[src/rtl/fetch_pkg.sv]
`default_nettype none
// +----------------------------------------------------------------------+
// | fetch_pkg : shared types and constants for the instruction fetch     |
// | Revision  : 1.0 - initial release                                    |
// +----------------------------------------------------------------------+
package fetch_pkg;

  localparam int XLEN_DEFAULT = 32;

  // Instructions are word aligned; redirect targets lose their low two bits.
  localparam logic [XLEN_DEFAULT-1:0] INSTR_ALIGN_MASK = 32'hFFFF_FFFC;
  localparam int PC_INCR = 4;

  typedef enum logic [2:0] {
    IDLE = 3'd0,
    REQ  = 3'd1,
    WAIT = 3'd2,
    HOLD = 3'd3,
    DROP = 3'd4
  } fetch_state_t;

endpackage : fetch_pkg
`default_nettype wire

[src/rtl/fetch_unit.sv]
`default_nettype none
// +----------------------------------------------------------------------+
// | fetch_unit : PC owner, single-outstanding imem fetch, decode buffer  |
// | Revision   : 1.0 - initial release                                   |
// +----------------------------------------------------------------------+
module fetch_unit
  import fetch_pkg::*;
#(
  parameter int              XLEN     = XLEN_DEFAULT,
  parameter logic [XLEN-1:0] RESET_PC = '0
) (
  input  logic            clk,
  input  logic            rst_n,
  output logic            imem_req,
  output logic [XLEN-1:0] imem_addr,
  input  logic            imem_rvalid,
  input  logic [XLEN-1:0] imem_rdata,
  output logic            instr_valid,
  input  logic            instr_ready,
  output logic [XLEN-1:0] instr,
  output logic [XLEN-1:0] instr_pc,
  input  logic            redirect_valid,
  input  logic [XLEN-1:0] redirect_pc
);

  localparam logic [XLEN-1:0] C_ALIGN_MASK = ~XLEN'(~INSTR_ALIGN_MASK);
  localparam logic [XLEN-1:0] C_PC_INCR    = XLEN'(PC_INCR);

  fetch_state_t    r_state;
  logic [XLEN-1:0] r_pc;
  logic [XLEN-1:0] r_instr;
  logic [XLEN-1:0] r_instr_pc;
  logic [XLEN-1:0] w_redirect_pc;

  assign w_redirect_pc = redirect_pc & C_ALIGN_MASK;

  assign imem_req    = (r_state == REQ);
  assign imem_addr   = r_pc;
  assign instr_valid = (r_state == HOLD);
  assign instr       = r_instr;
  assign instr_pc    = r_instr_pc;

  always_ff @(posedge clk or negedge rst_n) begin
    if (!rst_n) begin
      r_state    <= IDLE;
      r_pc       <= RESET_PC;
      r_instr    <= '0;
      r_instr_pc <= '0;
    end else begin
      case (r_state)
        IDLE: begin
          if (redirect_valid) r_pc <= w_redirect_pc;
          r_state <= REQ;
        end
        // The request has already gone out, so a redirect must wait for its response.
        REQ: begin
          if (redirect_valid) begin
            r_pc    <= w_redirect_pc;
            r_state <= DROP;
          end else begin
            r_state <= WAIT;
          end
        end
        WAIT: begin
          if (redirect_valid) begin
            r_pc    <= w_redirect_pc;
            r_state <= imem_rvalid ? REQ : DROP;
          end else if (imem_rvalid) begin
            r_instr    <= imem_rdata;
            r_instr_pc <= r_pc;
            r_pc       <= r_pc + C_PC_INCR;
            r_state    <= HOLD;
          end
        end
        DROP: begin
          if (redirect_valid) r_pc <= w_redirect_pc;
          if (imem_rvalid)    r_state <= REQ;
        end
        // Redirect wins over the handshake: the held word is squashed, not consumed.
        HOLD: begin
          if (redirect_valid) begin
            r_pc    <= w_redirect_pc;
            r_state <= REQ;
          end else if (instr_ready) begin
            r_state <= REQ;
          end
        end
        default: r_state <= IDLE;
      endcase
    end
  end

  a_rvalid_protocol : assert property (@(posedge clk) disable iff (!rst_n)
    imem_rvalid |-> (r_state == WAIT || r_state == DROP));

endmodule : fetch_unit
`default_nettype wire

[config.mk]
export PLATFORM = ihp-sg13g2
export DESIGN_NAME = fetch_unit
export DESIGN_NICKNAME = d
export VERILOG_FILES = /design/src/rtl/fetch_pkg.sv /design/src/rtl/fetch_unit.sv
export SDC_FILE = /design/constraint.sdc
export NUM_CORES = 1
export LEC_CHECK = 0
export BUFFER_PORTS_ARGS = -buffer_cell sg13g2_buf_1
export CAP_MARGIN = 20
export CORE_MARGIN = 22
export CORE_UTILIZATION = 45
export DETAILED_ROUTE_END_ITERATION = 8
export GPL_ROUTABILITY_DRIVEN = 0
export GPL_TIMING_DRIVEN = 0
export PLACE_DENSITY = 0.77
export SLEW_MARGIN = 10
export SYNTH_ARGS = -nofsm -noshare
export SYNTH_HDL_FRONTEND = slang
export SYNTH_SLANG_ARGS = --single-unit
[constraint.sdc]
create_clock -name clk -period 2 [get_ports clk]
set_clock_uncertainty 0.15 [all_clocks]
set_input_delay 0.2 -clock clk [delete_from_list [all_inputs] [get_ports clk]]
set_output_delay 0.2 -clock clk [all_outputs]
set_load 0.005 [all_outputs]
### Yosys cells after proc, flatten, opt, wreduce, memory -nomap -nowiden

Index checks and enable logic that the tools add are counted.

* add/subtract/negate cells: 1
* equality and inequality tests: 8
* mux-type cells: 12
* bitwise operators: 1
* reductions and logical operators: 6

Operators by type and width (count)
* $mux W32: 3
* $pmux W32 S2: 1
* $add A32 B3 Y32 const B: 1
* $mux W3: 7
* $pmux W3 S5: 1
* $reduce_and A3 Y1: 3
* $eq A3 B2 Y1 const B: 2
* $reduce_or A4 Y1: 1
* $eq A3 B1 Y1 const B: 1
* $eq A3 B3 Y1 const B: 1
* $logic_not A3 Y1: 1
* $ne A3 B1 Y1 const B: 1
* $ne A3 B3 Y1 const B: 1
* $ne A2 B1 Y1 const B: 1
* $ne A2 B2 Y1 const B: 1
* $reduce_bool A2 Y1: 1
* $not A1 Y1: 1

* register bits after elaboration: 99
* bits of input ports: 69
* output and inout bits: 98
* word-level logic and storage cells: 32

### Longest topological paths before layout

Gate-level depths: netlist of run 1.

* depth in word-level cells: 4
* gate-level depth with buffers: 9
* mapped depth without buffers: 5

### Worst setup path after synthesis of run 1

Ideal clock, no wire load.

* path type: flip-flop to flip-flop
* start point: register r_pc[2] (netlist: imem_addr[2])
* end point: register r_pc[29] (netlist: imem_addr[29])
* setup time: 0.138 ns
* data arrival time: 1.271 ns
* required time: 1.712 ns
* setup slack: 0.441 ns
* cell stages (with the launch flop): 9
* path buffers: 3
* period minus slack after synthesis: 1.559 ns
* cell sequence: dfrbpq_1 > buf_8 > nand4_1 > buf_2 > nor4_2 > and4_1 > buf_8 > mux2_1 > a221oi_1

* word-level cells in the longest chain between the ends: 4

Ends and longest elaborated chain
* start, declared: line fetch_unit.sv:30 `logic [XLEN-1:0] r_pc;`
* start signal, assigned: line fetch_unit.sv:52 `if (redirect_valid) r_pc <= w_redirect_pc;`
* start signal, assigned: line fetch_unit.sv:58 `r_pc <= w_redirect_pc;`
* start signal, assigned: line fetch_unit.sv:66 `r_pc <= w_redirect_pc;`
* $add A32 B3 Y32: line fetch_unit.sv:71 `r_pc <= r_pc + C_PC_INCR;`
* $mux W32: line fetch_unit.sv:68 `end else if (imem_rvalid) begin`
* $mux W32: line fetch_unit.sv:65 `if (redirect_valid) begin`
* $pmux W32 S2: line fetch_unit.sv:50 `case (r_state)`

Every way passes these cells. The select of a mux whose other input is x is not followed.
A chain may end at the register's enable or synchronous reset.

### Worst setup path in the final report of run 1

* start point: register r_state[2]
* end point: register r_pc[17] (netlist: imem_addr[17])

* word-level cells in the longest chain between the ends: 4
* elaborated cells on any way between the ends: 11
* classes of those cells: eq/ne (6); mux (1); reduce/logical (4)

Ends and longest elaborated chain
* start, declared: line fetch_unit.sv:29 `fetch_state_t r_state;`
* start signal, assigned: line fetch_unit.sv:67 `r_state <= imem_rvalid ? REQ : DROP;`
* $eq A3 B1 Y1, or another cell as far along: line fetch_unit.sv:50
* $reduce_or A4 Y1 (no line)
* $ne A2 B1 Y1 (no line) / $reduce_bool A2 Y1 (equally long branches)
* $reduce_and A3 Y1 (no line)

Parallel ways exist; a longest one is shown, timed or not.

==> reports/results.ini, run 1 <==
[cts]
insertion_delay_ns=0.33
numCtsBuffers=17
cts.clk_slew.worst_paths_ns=0.04
cts_tree=done
cts.sinks=95
clockBufferDepth=2
cts.htree.levels=4
ctsRootBufferMaster=buf_4

[yosys]
ys_ff_latch=95
synth_cells=430
yosysMostFrequentCell=dfrbpq_1
synth_cell_types=31
synthTopCellsByCount=95 x dfrbpq_1, 57 x mux2_1, 34 x o21ai_1
synth.area.top_cells=dfrbpq_1 56%, mux2_1 12%, o21ai_1 3.7%
yosysWarnings=1
yosysTopAreaCell=dfrbpq_1
synth-seq-area-share_pct=56.1
ys.flop_type=dfrbpq_1
synth_top_area_share_pct=56.1
synth_area_um2=8290
avgSynthCellArea_um2=19.3

[timing]
finalSetupTns_ns=0
period_minus_slack_ns=1.86
setup_viol=0
period_share_pct=93.0
worst_pin_slew_ns=0.344
relSlewSlack_pct=86.3
max_freq_mhz=538
hold_violations=0
grt_setup_unrepaired=false
drv_fanout=1
final_max_slew_viol_count=0

[routing]
viasPerCell=6.11
wl_um=22500
drtAntennaViolNets=0
wl_metal3_um=10500
first_pass_iters=4
dr_total_vias=4329
route.metal4.wl_um=813
wl_per_cell_um=31.8
metal2_length_um=11300
drtIter0Drc=250
drc=0

[min_path]
hp-class=in -> reg
holdPathStages=4
hold_start=redirect_pc[10]
min_to=imem_addr[10]

[grt]
grt_antenna_before_repair=0
grt_use_total_pct=9.30
grt_pass1_wl_um=32900
grt_pass1_vias=4427
grt-ovfl-total=0
grt_max_degree=17

[floorplanning]
core_area_um2=17900
fp.dieH_um=180
die_area_um2=32300
die_x_um=180
num_rows=35
initial_utilization_pct=46.3
ioPinCount=167
nWellTaps=0

[worst_setup_path]
r2r_cells=12
r2r-end=imem_addr[17]
critical_path_class=reg -> reg
crit_path_end_kind=flop
cp.required_ns=2.05
rrSetupSlack_ns=0.14
arrival_ns=1.91
r2r_start=r_state[2]
critical_path.max_fanout=8
worstSetupStartpointType=flop

[cells_and_area]
area_delta_synth_final_pct=34.3
diodes=0
fin_area_um2=11100
layout-drive-gt1-share_pct=5.78
layout.nets=779

[placed_design]
hpwl_um=17000
dpl_cell_area_um2=9750
port_buffers=159

[pwr]
power_density_nw_per_um2=659
ir_drop_mv=3.42
p_leak_nw=507

[status]
status=finished, violations left
failed_checks=max-fanout violations

[run]
maxCapViolCount=0

## per-stage QoR
step,hold slack (ns),utilization (%),std cells,worst slack [ns],power [mW]
floorplan,0.120,-,433,0.441,5.18
global placement,0.122,52.9,592,-0.823,6.08
detailed placement,0.127,54.5,631,-0.00892,6.20
CTS,0.000106,62.1,708,0.00565,7.36
global route,0.00470,62.2,709,0.0445,7.74
finish,0.00994,62.2,709,0.141,7.34
## sequential cells by signal, indices dropped and copies added, names as in the netlist
name,count
instr,32
imem_addr,30
instr_pc,30
r_state,3
## kinds of logic (layout without fill, tap and decap cells)
group                  after synthesis  count (layout)  share of synthesized area, %
multiplexers                        57              57                          12.5
AO/OA/AOI/OAI                       81              81                          9.91
flip-flops                          95              95                          56.1
AND/OR/NAND/NOR                    140             140                          15.9
other                                1               4                        0.0875
buffers and inverters               56             332                          5.51
## timing repair
action / 4_1_cts / 5_1_grt
setup buffers: 0 / 0
endpoints found under the setup margin: 0 / 27
gates resized for setup: 0 / 5
hold buffers: 59 / 1
endpoints found under the hold margin: 58 / 1
## critical path, cell delays in order (launching register included)
cell,delay (ns)
dfrbpq_1,0.17
buf_1,0.07
buf_1,0.13
nor2b_1,0.07
buf_1,0.16
and2_1,0.12
buf_2,0.09
buf_1,0.18
buf_4,0.17
buf_2,0.14
nand4_1,0.13
o21ai_1,0.06
a21oi_1,0.09
## layer usage
metal | GRT usage, % | up-vias | share of wire [%]
Metal3 | 14.8 | 135 | 46
Metal4 | 0.0714 | 0 | 3.6
Metal2 | 23.4 | 2036 | 50
Metal5 | 0 | - | 0
Metal1 | - | 2158 | -
## power by group
| part | internal [mW] | switching [mW] |
|---|---|---|
| Combinational | 1.00 | 1.09 |
| Clock | 0.605 | 0.464 |
| Sequential | 3.77 | 0.405 |
## placed cells by master (no fill, tap or decap), types with 5 or more instances in the layout
| cell type | instances |
|---|---|
| nor2_1 | 23 |
| dfrbpq_1 | 95 |
| o21ai_1 | 34 |
| buf_2 | 15 |
| dlygate4sd3_1 | 60 |
| a21o_1 | 6 |
| mux2_1 | 57 |
| buf_8 | 18 |
| inv_1 | 13 |
| a221oi_1 | 8 |
| nand4_1 | 14 |
| and2_1 | 7 |
| nor3_1 | 13 |
| buf_1 | 222 |
| or3_1 | 5 |
| a22oi_1 | 9 |
| nand2_1 | 24 |
| a21oi_1 | 23 |
| nand3_1 | 20 |
| nor2b_1 | 7 |
## worst max path at each step
stage               slack (ns)  cells after the start             to         start
floorplan                 0.44                      8  imem_addr[29]  imem_addr[2]
global placement         -0.82                      1    instr_pc[9]         rst_n
detailed placement      -0.009                     11   instr_pc[18]    r_state[2]
CTS                      0.006                     11   instr_pc[18]    r_state[2]
global route              0.04                     12  imem_addr[17]    r_state[2]
finish                    0.14                     12  imem_addr[17]    r_state[2]
## layout make-up
cell class                 count  area (um2)
sequential                    95        4650
tie                            4        29.0
fill                         863        6770
clock inverter                 1        5.44
multi-input combinational    278        3180
inverter                      12        65.3
clock buffer                  17         392
buffer                        44         392
timing repair buffer         258        2430
Power figures use the tool's default switching activity.
==> inputs of run 2 (changes only) <==
CELL_PAD_IN_SITES_DETAIL_PLACEMENT = 0   (was not set)
CELL_PAD_IN_SITES_GLOBAL_PLACEMENT = 1   (was not set)
CORE_UTILIZATION = 41   (was 45)
PLACE_DENSITY = 0.86   (was 0.77)
==> reports/results.ini, run 2 (synthesized netlist as in run 1, its figures left out) <==
[min_path]
hp-class=in -> reg

[floorplanning]
die_x_um=186
die_area_um2=34700
initial_utilization_pct=41.7
fp.dieH_um=186
ioPinCount=167
nWellTaps=0
core_area_um2=19900
num_rows=37

[grt]
grt_pass1_vias=4431
grt_pass1_wl_um=33900
grt-ovfl-total=0
grt_antenna_before_repair=0
grt_use_total_pct=8.96
grt_max_degree=17

[worst_setup_path]
path_cells=buf_1 -> buf_1 -> nor2b_1 -> buf_1 -> nand3_1 -> buf_1 -> buf_1 -> buf_2 -> buf_2 -> buf_1 -> mux2_1
cp_top_family=buffers and inverters
arrival_ns=1.90
crit_slowest_cell=mux2_1
rrSetupSlack_ns=0.13
cp.required_ns=2.03
path_common_cell=buf_1
worst-path-buf-inv=8
crit_path_end_kind=flop
critical_path_class=reg -> reg
critical_path.max_fanout=8
worstSetupStartpointType=flop
critical_path.max_stage_delay_ns=0.22

[cells_and_area]
final_cells=700
largest_reg_flops=32
final_cell_mix=220 x buf_1, 95 x dfrbpq_1, 57 x mux2_1
diodes=0
layout.nets=770
fin_util_pct=57.2
final_common_cell=buf_1
area_delta_synth_final_pct=37.0
fin_area_um2=11400
layout-drive-gt1-share_pct=6.00

[placed_design]
dp_slack_ns=-0.0222
placed_cells=630
dpl_cell_area_um2=9750
port_buffers=159
hpwl_um=17400

[timing]
period_minus_slack_ns=1.87
relSlewSlack_pct=84.3
period_share_pct=93.7
max_freq_mhz=534
hold_slack_ns=0.00982
drv_fanout=1
finalWorstSetupSlack_ns=0.126
final_max_slew_viol_count=0
worst_pin_slew_ns=0.395
grt_setup_unrepaired=false
hold_violations=0
setup_viol=0

[pwr]
power_density_nw_per_um2=710
ir_drop_mv=6.64
p_leak_nw=618

[routing]
route.metal4.wl_um=667
metal2_length_um=11300
drtAntennaViolNets=0
wl_um=22900
viasPerCell=6.00
dr_total_vias=4200
drc=0
first_pass_iters=4
wl_per_cell_um=32.7
drtIter0Drc=254
wl_metal3_um=10900

[cts]
cts_setup_buffers=0
cts.htree.levels=4
insertion_delay_ns=0.29
numCtsBuffers=17
cts_tree=done
clockBufferDepth=2
cts.clk_slew.worst_paths_ns=0.03
ctsRootBufferMaster=buf_8
cts.sinks=95

[status]
status=finished, violations left
failed_checks=max-fanout violations

[run]
maxCapViolCount=0

[run 2: cell count changes in the layout (fill, tap and decap cells not counted), sizes merged]
cell         change
buf              -1
dlygate4sd3      -8
[run 2: metrics by stage]
step / TNS, ns / power, mW
after floorplan: 0 / 5.18
after global placement: -76.03 / 6.11
after detailed placement: -0.105 / 6.23
after CTS: 0 / 8.09
after global routing: 0 / 8.48
final: 0 / 8.06
[run 2: where the power goes]
| group | switching, mW | internal [mW] |
|---|---|---|
| combinational | 1.10 | 0.998 |
| sequential | 0.418 | 3.78 |
| clock | 0.567 | 1.20 |
| total | 2.09 | 5.98 |
[run 2: worst register-to-register path, delay by kind of cell (launching register included)]
family,cells,stage delay (ns)
simple gates,2,0.12
flops,1,0.17
mux,1,0.22
buf+inv,8,1.10
[run 2: final timing paths]
path,startpoint,endpoint,cells past startpoint
worst max-delay path,r_state[2],instr[18],11
worst min-delay path,redirect_pc[6],imem_addr[6],3
worst max register to register,r_state[2],instr[18],11
worst min register to register,instr_pc[23],instr_pc[23],2
max in group asynchronous,rst_n,instr[0],4
min in group asynchronous,rst_n,instr[8],2
[run 2: final cells by class]
cell class | instances | area (um2)
inverters | 12 | 65.3
clock buffers | 17 | 749
fillers | 1045 | 8510
multi-input cells | 278 | 3180
repair buffers | 249 | 2290
tie cells | 4 | 29.0
plain buffers | 44 | 392
clock inverters | 1 | 5.44
flip-flops and latches | 95 | 4650
[run 2: timing repair]
action                                  CTS  global route
endpoints found under the setup margin    8            42
hold buffers                             51             1
hold endpoints to repair                 50             1
gates resized for setup                   1             5
[run 2: per-layer routing]
layer	share of wire [%]	track usage [%]	vias up
Metal1	-	-	2139
Metal2	49	22.2	1962
Metal3	48	14.4	99
Metal4	2.9	0.0793	0
Metal5	0	0	-
